--- config.mk ---
export PLATFORM = asap7
export DESIGN_NAME = tape_mem_ctrl
export DESIGN_NICKNAME = d
export VERILOG_FILES = /design/src/rtl/tape_pkg.sv /design/src/rtl/tape_mem_ctrl.sv
export SDC_FILE = /design/constraint.sdc
export NUM_CORES = 1
export LEC_CHECK = 0
export ABC_AREA = 0
export BUFFER_PORTS_ARGS = -buffer_cell BUFx2_ASAP7_75t_R
export CORE_MARGIN = 3
export CORE_UTILIZATION = 55
export CORNER = BC
export DETAILED_ROUTE_END_ITERATION = 10
export PLACE_DENSITY = 0.85
export SYNTH_ARGS = -nofsm -noshare
export SYNTH_HDL_FRONTEND = slang
export SYNTH_SLANG_ARGS = --single-unit
--- constraint.sdc ---
# times in ps, capacitances in fF
create_clock -name clk -period 610 [get_ports clk]
set_input_delay 152.5 -clock clk [delete_from_list [all_inputs] [get_ports clk]]
set_output_delay 152.5 -clock clk [all_outputs]
set_load 1 [all_outputs]
--- src/rtl/tape_pkg.sv ---
// tape_pkg: shared types, geometry and byte-lane helpers for the tape memory controller.
// Optional power-on tape clear is enabled by defining TAPE_CLEAR_EN.
package tape_pkg;
  localparam int WORDS   = 16384;
  localparam int WORD_AW = 14;
  localparam int BYTE_AW = 15;
  localparam logic [3:0] LANE_MASK_LO = 4'b0011;
  localparam logic [3:0] LANE_MASK_HI = 4'b1100;
  typedef enum logic [1:0] {READ, WRITE, ADD, RSVD} op_t;
  typedef enum logic [1:0] {IDLE, ADD_WR, CLEAR} state_t;
  function automatic logic [7:0] lane_sel(input logic [15:0] word, input logic lane);
    return lane ? word[15:8] : word[7:0];
  endfunction
  function automatic logic [3:0] lane_mask(input logic lane);
    return lane ? LANE_MASK_HI : LANE_MASK_LO;
  endfunction
  function automatic logic [15:0] rep(input logic [7:0] b);
    return {b, b};
  endfunction
endpackage

--- src/rtl/tape_mem_ctrl.sv ---
// tape_mem_ctrl: byte-granular READ/WRITE/ADD initiator for a 16-bit x 16K nibble-masked SPRAM.
// Define TAPE_CLEAR_EN to zero the whole tape after reset before accepting requests.
module tape_mem_ctrl
  import tape_pkg::*;
(
  input  logic               clk,
  input  logic               rst_n,
  input  logic               req_valid,
  output logic               req_ready,
  input  op_t                req_op,
  input  logic [BYTE_AW-1:0] req_addr,
  input  logic [7:0]         req_wdata,
  output logic               rsp_valid,
  output logic [7:0]         rsp_data,
  output logic [3:0]         mem_we,
  output logic [WORD_AW-1:0] mem_addr,
  output logic [15:0]        mem_din,
  input  logic [15:0]        mem_dout
);
  state_t             r_state;
  logic               r_ready, r_rsp_valid, r_rsp_rd, r_rsp_lane, r_lane;
  logic [7:0]         r_rsp_byte, r_delta;
  logic [WORD_AW-1:0] r_addr;
  logic               w_acc, w_add, w_clr;
  logic [7:0]         w_sum;
  logic [WORD_AW-1:0] w_cnt;
`ifdef TAPE_CLEAR_EN
  logic               r_clr_run;
  logic [WORD_AW-1:0] r_cnt;
  assign w_clr = (r_state == CLEAR) && r_clr_run;
  assign w_cnt = r_cnt;
`else
  assign w_clr = 1'b0;
  assign w_cnt = '0;
`endif
  // r_ready is only ever set while idle, so it also gates the request-driven SPRAM outputs
  assign w_acc = (r_state == IDLE) && r_ready && req_valid;
  assign w_add = (r_state == ADD_WR);
  assign w_sum = lane_sel(mem_dout, r_lane) + r_delta;
  assign req_ready = r_ready;
  assign rsp_valid = r_rsp_valid;
  assign rsp_data  = r_rsp_rd ? lane_sel(mem_dout, r_rsp_lane) : r_rsp_byte;
  assign mem_addr  = w_add ? r_addr : w_clr ? w_cnt : w_acc ? req_addr[BYTE_AW-1:1] : '0;
  assign mem_we    = w_add ? lane_mask(r_lane) : w_clr ? 4'hF :
                     (w_acc && req_op == WRITE) ? lane_mask(req_addr[0]) : 4'h0;
  assign mem_din   = w_add ? rep(w_sum) : (w_acc && !w_clr) ? rep(req_wdata) : 16'h0;
  always_ff @(posedge clk or negedge rst_n) begin
    if (!rst_n) begin
`ifdef TAPE_CLEAR_EN
      r_state   <= CLEAR;
      r_clr_run <= 1'b0;
      r_cnt     <= '0;
`else
      r_state   <= IDLE;
`endif
      r_ready     <= 1'b0;
      r_rsp_valid <= 1'b0;
      r_rsp_rd    <= 1'b0;
      r_rsp_lane  <= 1'b0;
      r_rsp_byte  <= '0;
      r_lane      <= 1'b0;
      r_delta     <= '0;
      r_addr      <= '0;
    end else begin
      r_rsp_valid <= 1'b0;
      r_rsp_rd    <= 1'b0;
      case (r_state)
        IDLE: begin
          r_ready <= 1'b1;
          if (w_acc) begin
            if (req_op == ADD) begin
              r_state <= ADD_WR;
              r_ready <= 1'b0;
              r_addr  <= req_addr[BYTE_AW-1:1];
              r_lane  <= req_addr[0];
              r_delta <= req_wdata;
            end else begin
              r_rsp_valid <= 1'b1;
              r_rsp_rd    <= (req_op != WRITE);
              r_rsp_lane  <= req_addr[0];
              r_rsp_byte  <= req_wdata;
            end
          end
        end
        ADD_WR: begin
          r_state     <= IDLE;
          r_ready     <= 1'b1;
          r_rsp_valid <= 1'b1;
          r_rsp_byte  <= w_sum;
        end
`ifdef TAPE_CLEAR_EN
        // first edge arms the sweep; the following 16384 edges write words 0..16383
        CLEAR: begin
          if (!r_clr_run) r_clr_run <= 1'b1;
          else begin
            r_cnt <= r_cnt + 1'b1;
            if (&r_cnt) begin
              r_state   <= IDLE;
              r_ready   <= 1'b1;
              r_clr_run <= 1'b0;
            end
          end
        end
`endif
        default: r_state <= IDLE;
      endcase
    end
  end
endmodule
==> flow_summary.json, run 1 <==
{
  "p_sw_uw": 114.0,
  "coreArea_sq_um": 64.27,
  "gp_congestion": 0.5757,
  "synth_cells": 294,
  "min_period_over_period": 0.8368,
  "grt_usage": 0.05894,
  "overflow": 0,
  "finalSetupViolations": 0,
  "worstPathMaxFanout": 3,
  "critical_path.max_stage_delay_ps": 29,
  "final_cell_area_sq_um": 45.88,
  "maxSlewHeadroom": 0.5582,
  "wl_per_cell_um": 2.259,
  "cts_hold_buf": 0,
  "synth_top_area_share": 0.3639,
  "dr.pass1.iters": 4,
  "crit_buf_inv": 2,
  "r2r_cells": 4,
  "ys_ff_latch": 36,
  "cts_root_buf": "BUFx2",
  "clock_latency_ps": 39,
  "fp-row-count": 29,
  "yosysUniqueCellTypes": 34,
  "cp.depth": 11,
  "r2r-end": "r_delta[0]",
  "grt_pass1_vias": 2818,
  "grt_max_degree": 37,
  "cts.path.max_buffers": 2,
  "reg2reg_from": "r_state[0]",
  "yosysSeqAreaShare": 0.3639,
  "nets": 442,
  "multi_input_area_sq_um": 20.00,
  "cp-endpoint": "mem_din[14]",
  "pwr-share-seq": 0.338,
  "cp-end-kind": "output port",
  "clkPwrFrac": 0.194,
  "tritoncts": "built",
  "hp-class": "reg2reg",
  "path_delay_family": "adder cells",
  "clock-sinks": 36,
  "rrSetupSlack_ps": 244,
  "fmax_mhz": 1959,
  "finalSetupTns_ps": 0,
  "dieHeight_um": 14.26,
  "clkTransAtPathRegs_ps": 27,
  "p_int_uw": 210.9,
  "p_leak_nw": 23.96,
  "synthTopCellsByArea": "DFFASRHQNx1, AO21x1, AND2x2",
  "sw_frac_of_total": 0.3507,
  "min_from": "r_addr[4]",
  "status": "complete, no violations",
  "dp_hpwl_um": 815.3,
  "via_count": 3018,
  "critPathLaunch": "mem_dout[0]",
  "drc": 0,
  "die_w_um": 14.26,
  "grt_first_pass_wirelength_um": 1544,
  "whs_ps": 48.31,
  "worstPathRequired_ps": 458,
  "slowest_stage": "MAJx2",
  "crit_type": "in2out",
  "place_area_sq_um": 45.01,
  "synth_area_sq_um": 37.50,
  "final-hold-violation-count": 0,
  "io_pins": 88,
  "critPathLaunchType": "primary input",
  "routed_wl_um": 1030,
  "power_density_nw_per_um2": 7081,
  "diodes": 0,
  "seqCellArea_sq_um": 13.65,
  "worst_pin_slew_ps": 141.4,
  "htreeDepth": 2,
  "syn_to_final_growth_pct": 22.36,
  "peakVddDrop_mv": 2.129,
  "die-area_sq_um": 203.3,
  "drt-vias-per-instance": 6.618,
  "yosys.area.top_type": "DFFASRHQNx1",
  "cts_buffers": 5,
  "initial_core_util": 0.5835,
  "cts_setup_buffers": 0,
  "ant_nets": 0,
  "p_comb_frac": 0.468,
  "fin_crit_ps": 510.5,
  "drive_above_1_share": 0.4397,
  "yosysWarningCount": 1,
  "drv_cap": 0,
  "ctsResizeCount": 0,
  "syn_area_per_cell_sq_um": 0.1276,
  "fin_skew_ps": 3.726,
  "first_iter_violations": 84,
  "crit_arrival_ps": 358,
  "fillers": 391,
  "rsz0062_at_grt": "false",
  "cp_cell_sequence": "BUFx2 -> AND2x4 -> AO21x2 -> NAND2x1 -> FAx1 -> MAJx2 -> MAJx2 -> AND3x1 -> AO21x1 -> OR3x1 -> BUFx2",
  "io_buffers": 87,
  "slew_violations": 0
}
## how the worst min path moves through the flow
stage | endpoint | slack [ps] | cells past startpoint
after floorplan | r_addr[0] | 46 | 2
after global placement | r_addr[13] | 48 | 2
after detailed placement | r_addr[13] | 48 | 2
after CTS | r_addr[13] | 49 | 2
after global routing | r_addr[10] | 49 | 2
final | r_addr[4] | 48 | 2
## power groups by stage
stage / Clock [mW] / Sequential (mW) / Combinational (mW)
5_1_grt: 0.0657 / 0.111 / 0.159
6_report: 0.0632 / 0.110 / 0.152
4_1_cts: 0.0632 / 0.110 / 0.153
3_5_place_dp: 0 / 0.112 / 0.152
3_3_place_gp: 0 / 0.112 / 0.151
2_1_floorplan: 0 / 0.106 / 0.128
## cell usage after synthesis, drive strengths merged
| master | n |
|---|---|
| OA211 | 5 |
| AO22 | 19 |
| INV | 40 |
| DFFASRHQN | 36 |
| TIEHI | 1 |
| OA21 | 5 |
| OA33 | 1 |
| OR2 | 1 |
| XOR2 | 5 |
| AO222 | 1 |
| FA | 1 |
| AOI211 | 1 |
| NOR2 | 7 |
| OA222 | 1 |
| AND4 | 2 |
| XNOR2 | 8 |
| OR3 | 1 |
| AOI21 | 5 |
| AO221 | 2 |
| AO211 | 1 |
| NAND2 | 14 |
| OA22 | 1 |
| BUF | 26 |
| AND3 | 7 |
| AO21 | 53 |
| MAJ | 4 |
| AND2 | 46 |
## cells in the final DEF, fill, tap and decap left out, drive strengths merged
| cell | synthesis | routed |
|---|---|---|
| AOI211 | 1 | 1 |
| AND2 | 46 | 46 |
| AO22 | 19 | 19 |
| AO211 | 1 | 1 |
| AOI21 | 5 | 5 |
| OA22 | 1 | 1 |
| NOR2 | 7 | 7 |
| AO21 | 53 | 53 |
| OA222 | 1 | 1 |
| OA21 | 5 | 5 |
| TIEHI | 1 | 36 |
| XNOR2 | 8 | 8 |
| MAJ | 4 | 4 |
| BUF | 26 | 94 |
| AND3 | 7 | 7 |
| OR2 | 1 | 1 |
| OA33 | 1 | 1 |
| OR3 | 1 | 1 |
| AND4 | 2 | 2 |
| FA | 1 | 1 |
| NAND2 | 14 | 14 |
| DFFASRHQN | 36 | 36 |
| AO222 | 1 | 1 |
| OA211 | 5 | 5 |
| AO221 | 2 | 2 |
| INV | 40 | 41 |
| XOR2 | 5 | 5 |
## per-stage QoR
step,power (mW),std cells,worst slack (ps),utilization
2_1_floorplan,0.2336,329,125.4,-
3_3_place_gp,0.2624,448,102.5,0.7003
3_5_place_dp,0.2641,448,101.0,0.7003
4_1_cts,0.3256,456,100.8,0.7139
5_1_grt,0.3355,456,95.29,0.7139
6_report,0.3249,456,99.54,0.7139
## cells by family after synthesis
logic type	synth area share
AO/OA/AOI/OAI	0.2718
XOR/XNOR	0.05638
adder cells (fa/ha/maj)	0.01944
buffers and inverters	0.1015
flip-flops	0.3639
other	0.001166
AND/OR/NAND/NOR	0.1858
## cell type report
type                            instances  area share
Clock buffer                            7     0.01684
Clock inverter                          1    0.002224
Inverter                               40     0.03813
Multi-Input combinational cell        191      0.4360
Sequential cell                        36      0.2974
Tap cell                               58     0.03686
Tie cell                               36     0.03432
Timing Repair Buffer                   87      0.1382
## per-layer routing
metal	track usage	wire, um
M2	0.1093	322
M3	0.1043	452
M4	0.04147	153
M5	0.03731	102
M6	0	0
M7	0	0
## registers in the layout (all words and copies together), names as in the netlist
register / count
r_rsp_byte: 8
req_ready: 1
rsp_valid: 1
r_lane: 1
r_addr: 14
r_rsp_rd: 1
r_delta: 8
r_rsp_lane: 1
r_state: 1
## tightest hold or removal path, stage by stage, from the launching register on
cell and delay, ps:
DFFASRHQNx1 41, INVx1 7, AO21x1 15
Note: power is estimated with default switching activity, not from simulation.
==> run 2, diff against run 1 <==
Settings changed: CORE_UTILIZATION 55 to 53, PLACE_DENSITY 0.85 to 0.82.
Clock period 610 ps to 510 ps, I/O delays scaled along.
==> flow_summary.json, run 2 (synthesized netlist as in run 1, its figures left out) <==
{
  "place_area_sq_um": 45.24,
  "drc": 0,
  "min_from": "r_addr[5]",
  "drt-vias-per-instance": 6.523,
  "fin_crit_ps": 460.9,
  "coreArea_sq_um": 67.80,
  "finalSetupTns_ps": 0,
  "slew_violations": 0,
  "clkPwrFrac": 0.169,
  "min_period_over_period": 0.9037,
  "crit_type": "in2out",
  "tritoncts": "built",
  "clock_latency_ps": 38,
  "io_pins": 88,
  "ant_nets": 0,
  "cts_root_buf": "BUFx2",
  "drive_above_1_share": 0.4411,
  "p_comb_frac": 0.490,
  "fmax_mhz": 2170,
  "diodes": 0,
  "final_cell_area_sq_um": 45.91,
  "grt_max_degree": 37,
  "whs_endpoint": "r_addr[5]",
  "htreeDepth": 2,
  "dp_hpwl_um": 815.8,
  "holdPathStages": 2,
  "via_count": 2994,
  "largest-register": "r_addr",
  "total_power_uw": 378.8,
  "fp-row-count": 30,
  "dr.pass1.iters": 4,
  "dp.cells": 452,
  "grt_first_pass_wirelength_um": 1578,
  "drv_cap": 0,
  "r2r_cells": 5,
  "largest_reg_flops": 14,
  "p_sw_uw": 134.0,
  "critPathLaunchType": "primary input",
  "cp-end-kind": "output port",
  "worstPathRequired_ps": 383,
  "cp_cell_sequence": "BUFx2 -> AND2x4 -> AO21x2 -> NAND2x1 -> FAx1 -> MAJx2 -> MAJx2 -> AND3x1 -> AO21x1 -> OR3x1 -> BUFx2",
  "grt_pass1_vias": 2975,
  "reg2reg_from": "r_state[0]",
  "hp-class": "reg2reg",
  "ctsResizeCount": 0,
  "grt_usage": 0.05918,
  "path_delay_family": "adder cells",
  "syn_to_final_growth_pct": 22.43,
  "initial_core_util": 0.5531,
  "mostFrequentLayoutCells": "BUFx2, AO21x1, AND2x2, INVx1",
  "largestRegisters": "r_addr: 14 flops, r_delta: 8 flops, r_rsp_byte: 8 flops",
  "final-hold-violation-count": 0,
  "die_w_um": 14.41,
  "crit_arrival_ps": 333,
  "worstPathMaxFanout": 3,
  "gp_congestion": 0.5718,
  "layout_commonest_cell": "BUFx2",
  "overflow": 0,
  "io_buffers": 87,
  "worst_pin_slew_ps": 139.6,
  "cts.path.max_buffers": 2,
  "pwr-share-seq": 0.341,
  "maxSlewHeadroom": 0.5637,
  "cts_setup_buffers": 0,
  "clock-sinks": 36,
  "routed_wl_um": 1041,
  "dieHeight_um": 14.41,
  "nets": 444,
  "critical_path.max_stage_delay_ps": 29,
  "cts_buffers": 5,
  "fin_skew_ps": 3.281,
  "whs_ps": 47.88,
  "wl_per_cell_um": 2.268,
  "slowest_stage": "MAJx2",
  "peakVddDrop_mv": 1.899,
  "r2r-end": "r_rsp_byte[6]",
  "first_iter_violations": 139,
  "clkTransAtPathRegs_ps": 24,
  "rrSetupSlack_ps": 242,
  "cts_hold_buf": 0,
  "status": "complete, no violations",
  "die-area_sq_um": 207.7,
  "finalSetupViolations": 0,
  "power_density_nw_per_um2": 8250,
  "critPathLaunch": "mem_dout[0]",
  "sw_frac_of_total": 0.3538,
  "p_leak_nw": 23.93,
  "rsz0062_at_grt": "false",
  "p_int_uw": 244.8,
  "crit_buf_inv": 2,
  "finalNonFillerCells": 459
}
==> run 2: cell types whose count changed in the layout (fill, tap and decap cells not counted) <==
cell	change
BUFx3	+2
BUFx8	-1
BUFx2	+1
INVx5	-1
==> run 2: cell type report <==
type,instances,area [sq um]
Clock buffer,7,0.6707
Fill cell,384,21.88
Inverter,40,1.750
Multi-Input combinational cell,191,20.00
Sequential cell,36,13.65
Tap cell,60,1.750
Tie cell,36,1.575
Timing Repair Buffer,89,6.517
==> run 2: worst max path at each step <==
stage / to / slack [ps] / depth (start not counted)
after detailed placement: mem_din[6] / 50 / 11
after global routing: mem_din[6] / 45 / 11
after global placement: mem_din[6] / 52 / 11
final: mem_din[6] / 49 / 11
after floorplan: mem_din[14] / 75 / 10
after CTS: mem_din[14] / 50 / 11
==> run 2: tightest hold or removal path, delay by kind of cell (launching register included) <==
family | cells | cell delay [ps]
flops | 1 | 40
compound gates | 1 | 15
buf+inv | 1 | 7
==> run 2: power groups by stage <==
stage | Sequential (mW) | Clock [mW] | Combinational [mW]
detailed placement | 0.132 | 0 | 0.185
CTS | 0.129 | 0.0641 | 0.186
global route | 0.131 | 0.0665 | 0.195
floorplan | 0.127 | 0 | 0.153
finish | 0.129 | 0.0641 | 0.185
global placement | 0.131 | 0 | 0.183
==> run 2: through the flow <==
step | util | worst slack [ps]
after floorplan | - | 75.43
after global placement | 0.6673 | 51.61
after detailed placement | 0.6673 | 50.42
after CTS | 0.6772 | 49.63
after global routing | 0.6772 | 44.66
final | 0.6772 | 49.13
==> run 2: routing by layer <==
metal / up-vias / global-route usage / wire [um]
M7: - / 0 / 0
M6: 0 / 0 / 0
M5: 0 / 0.02593 / 70
M4: 43 / 0.04974 / 184
M3: 206 / 0.1048 / 439
M2: 1613 / 0.1126 / 346
M1: 1132 / - / -
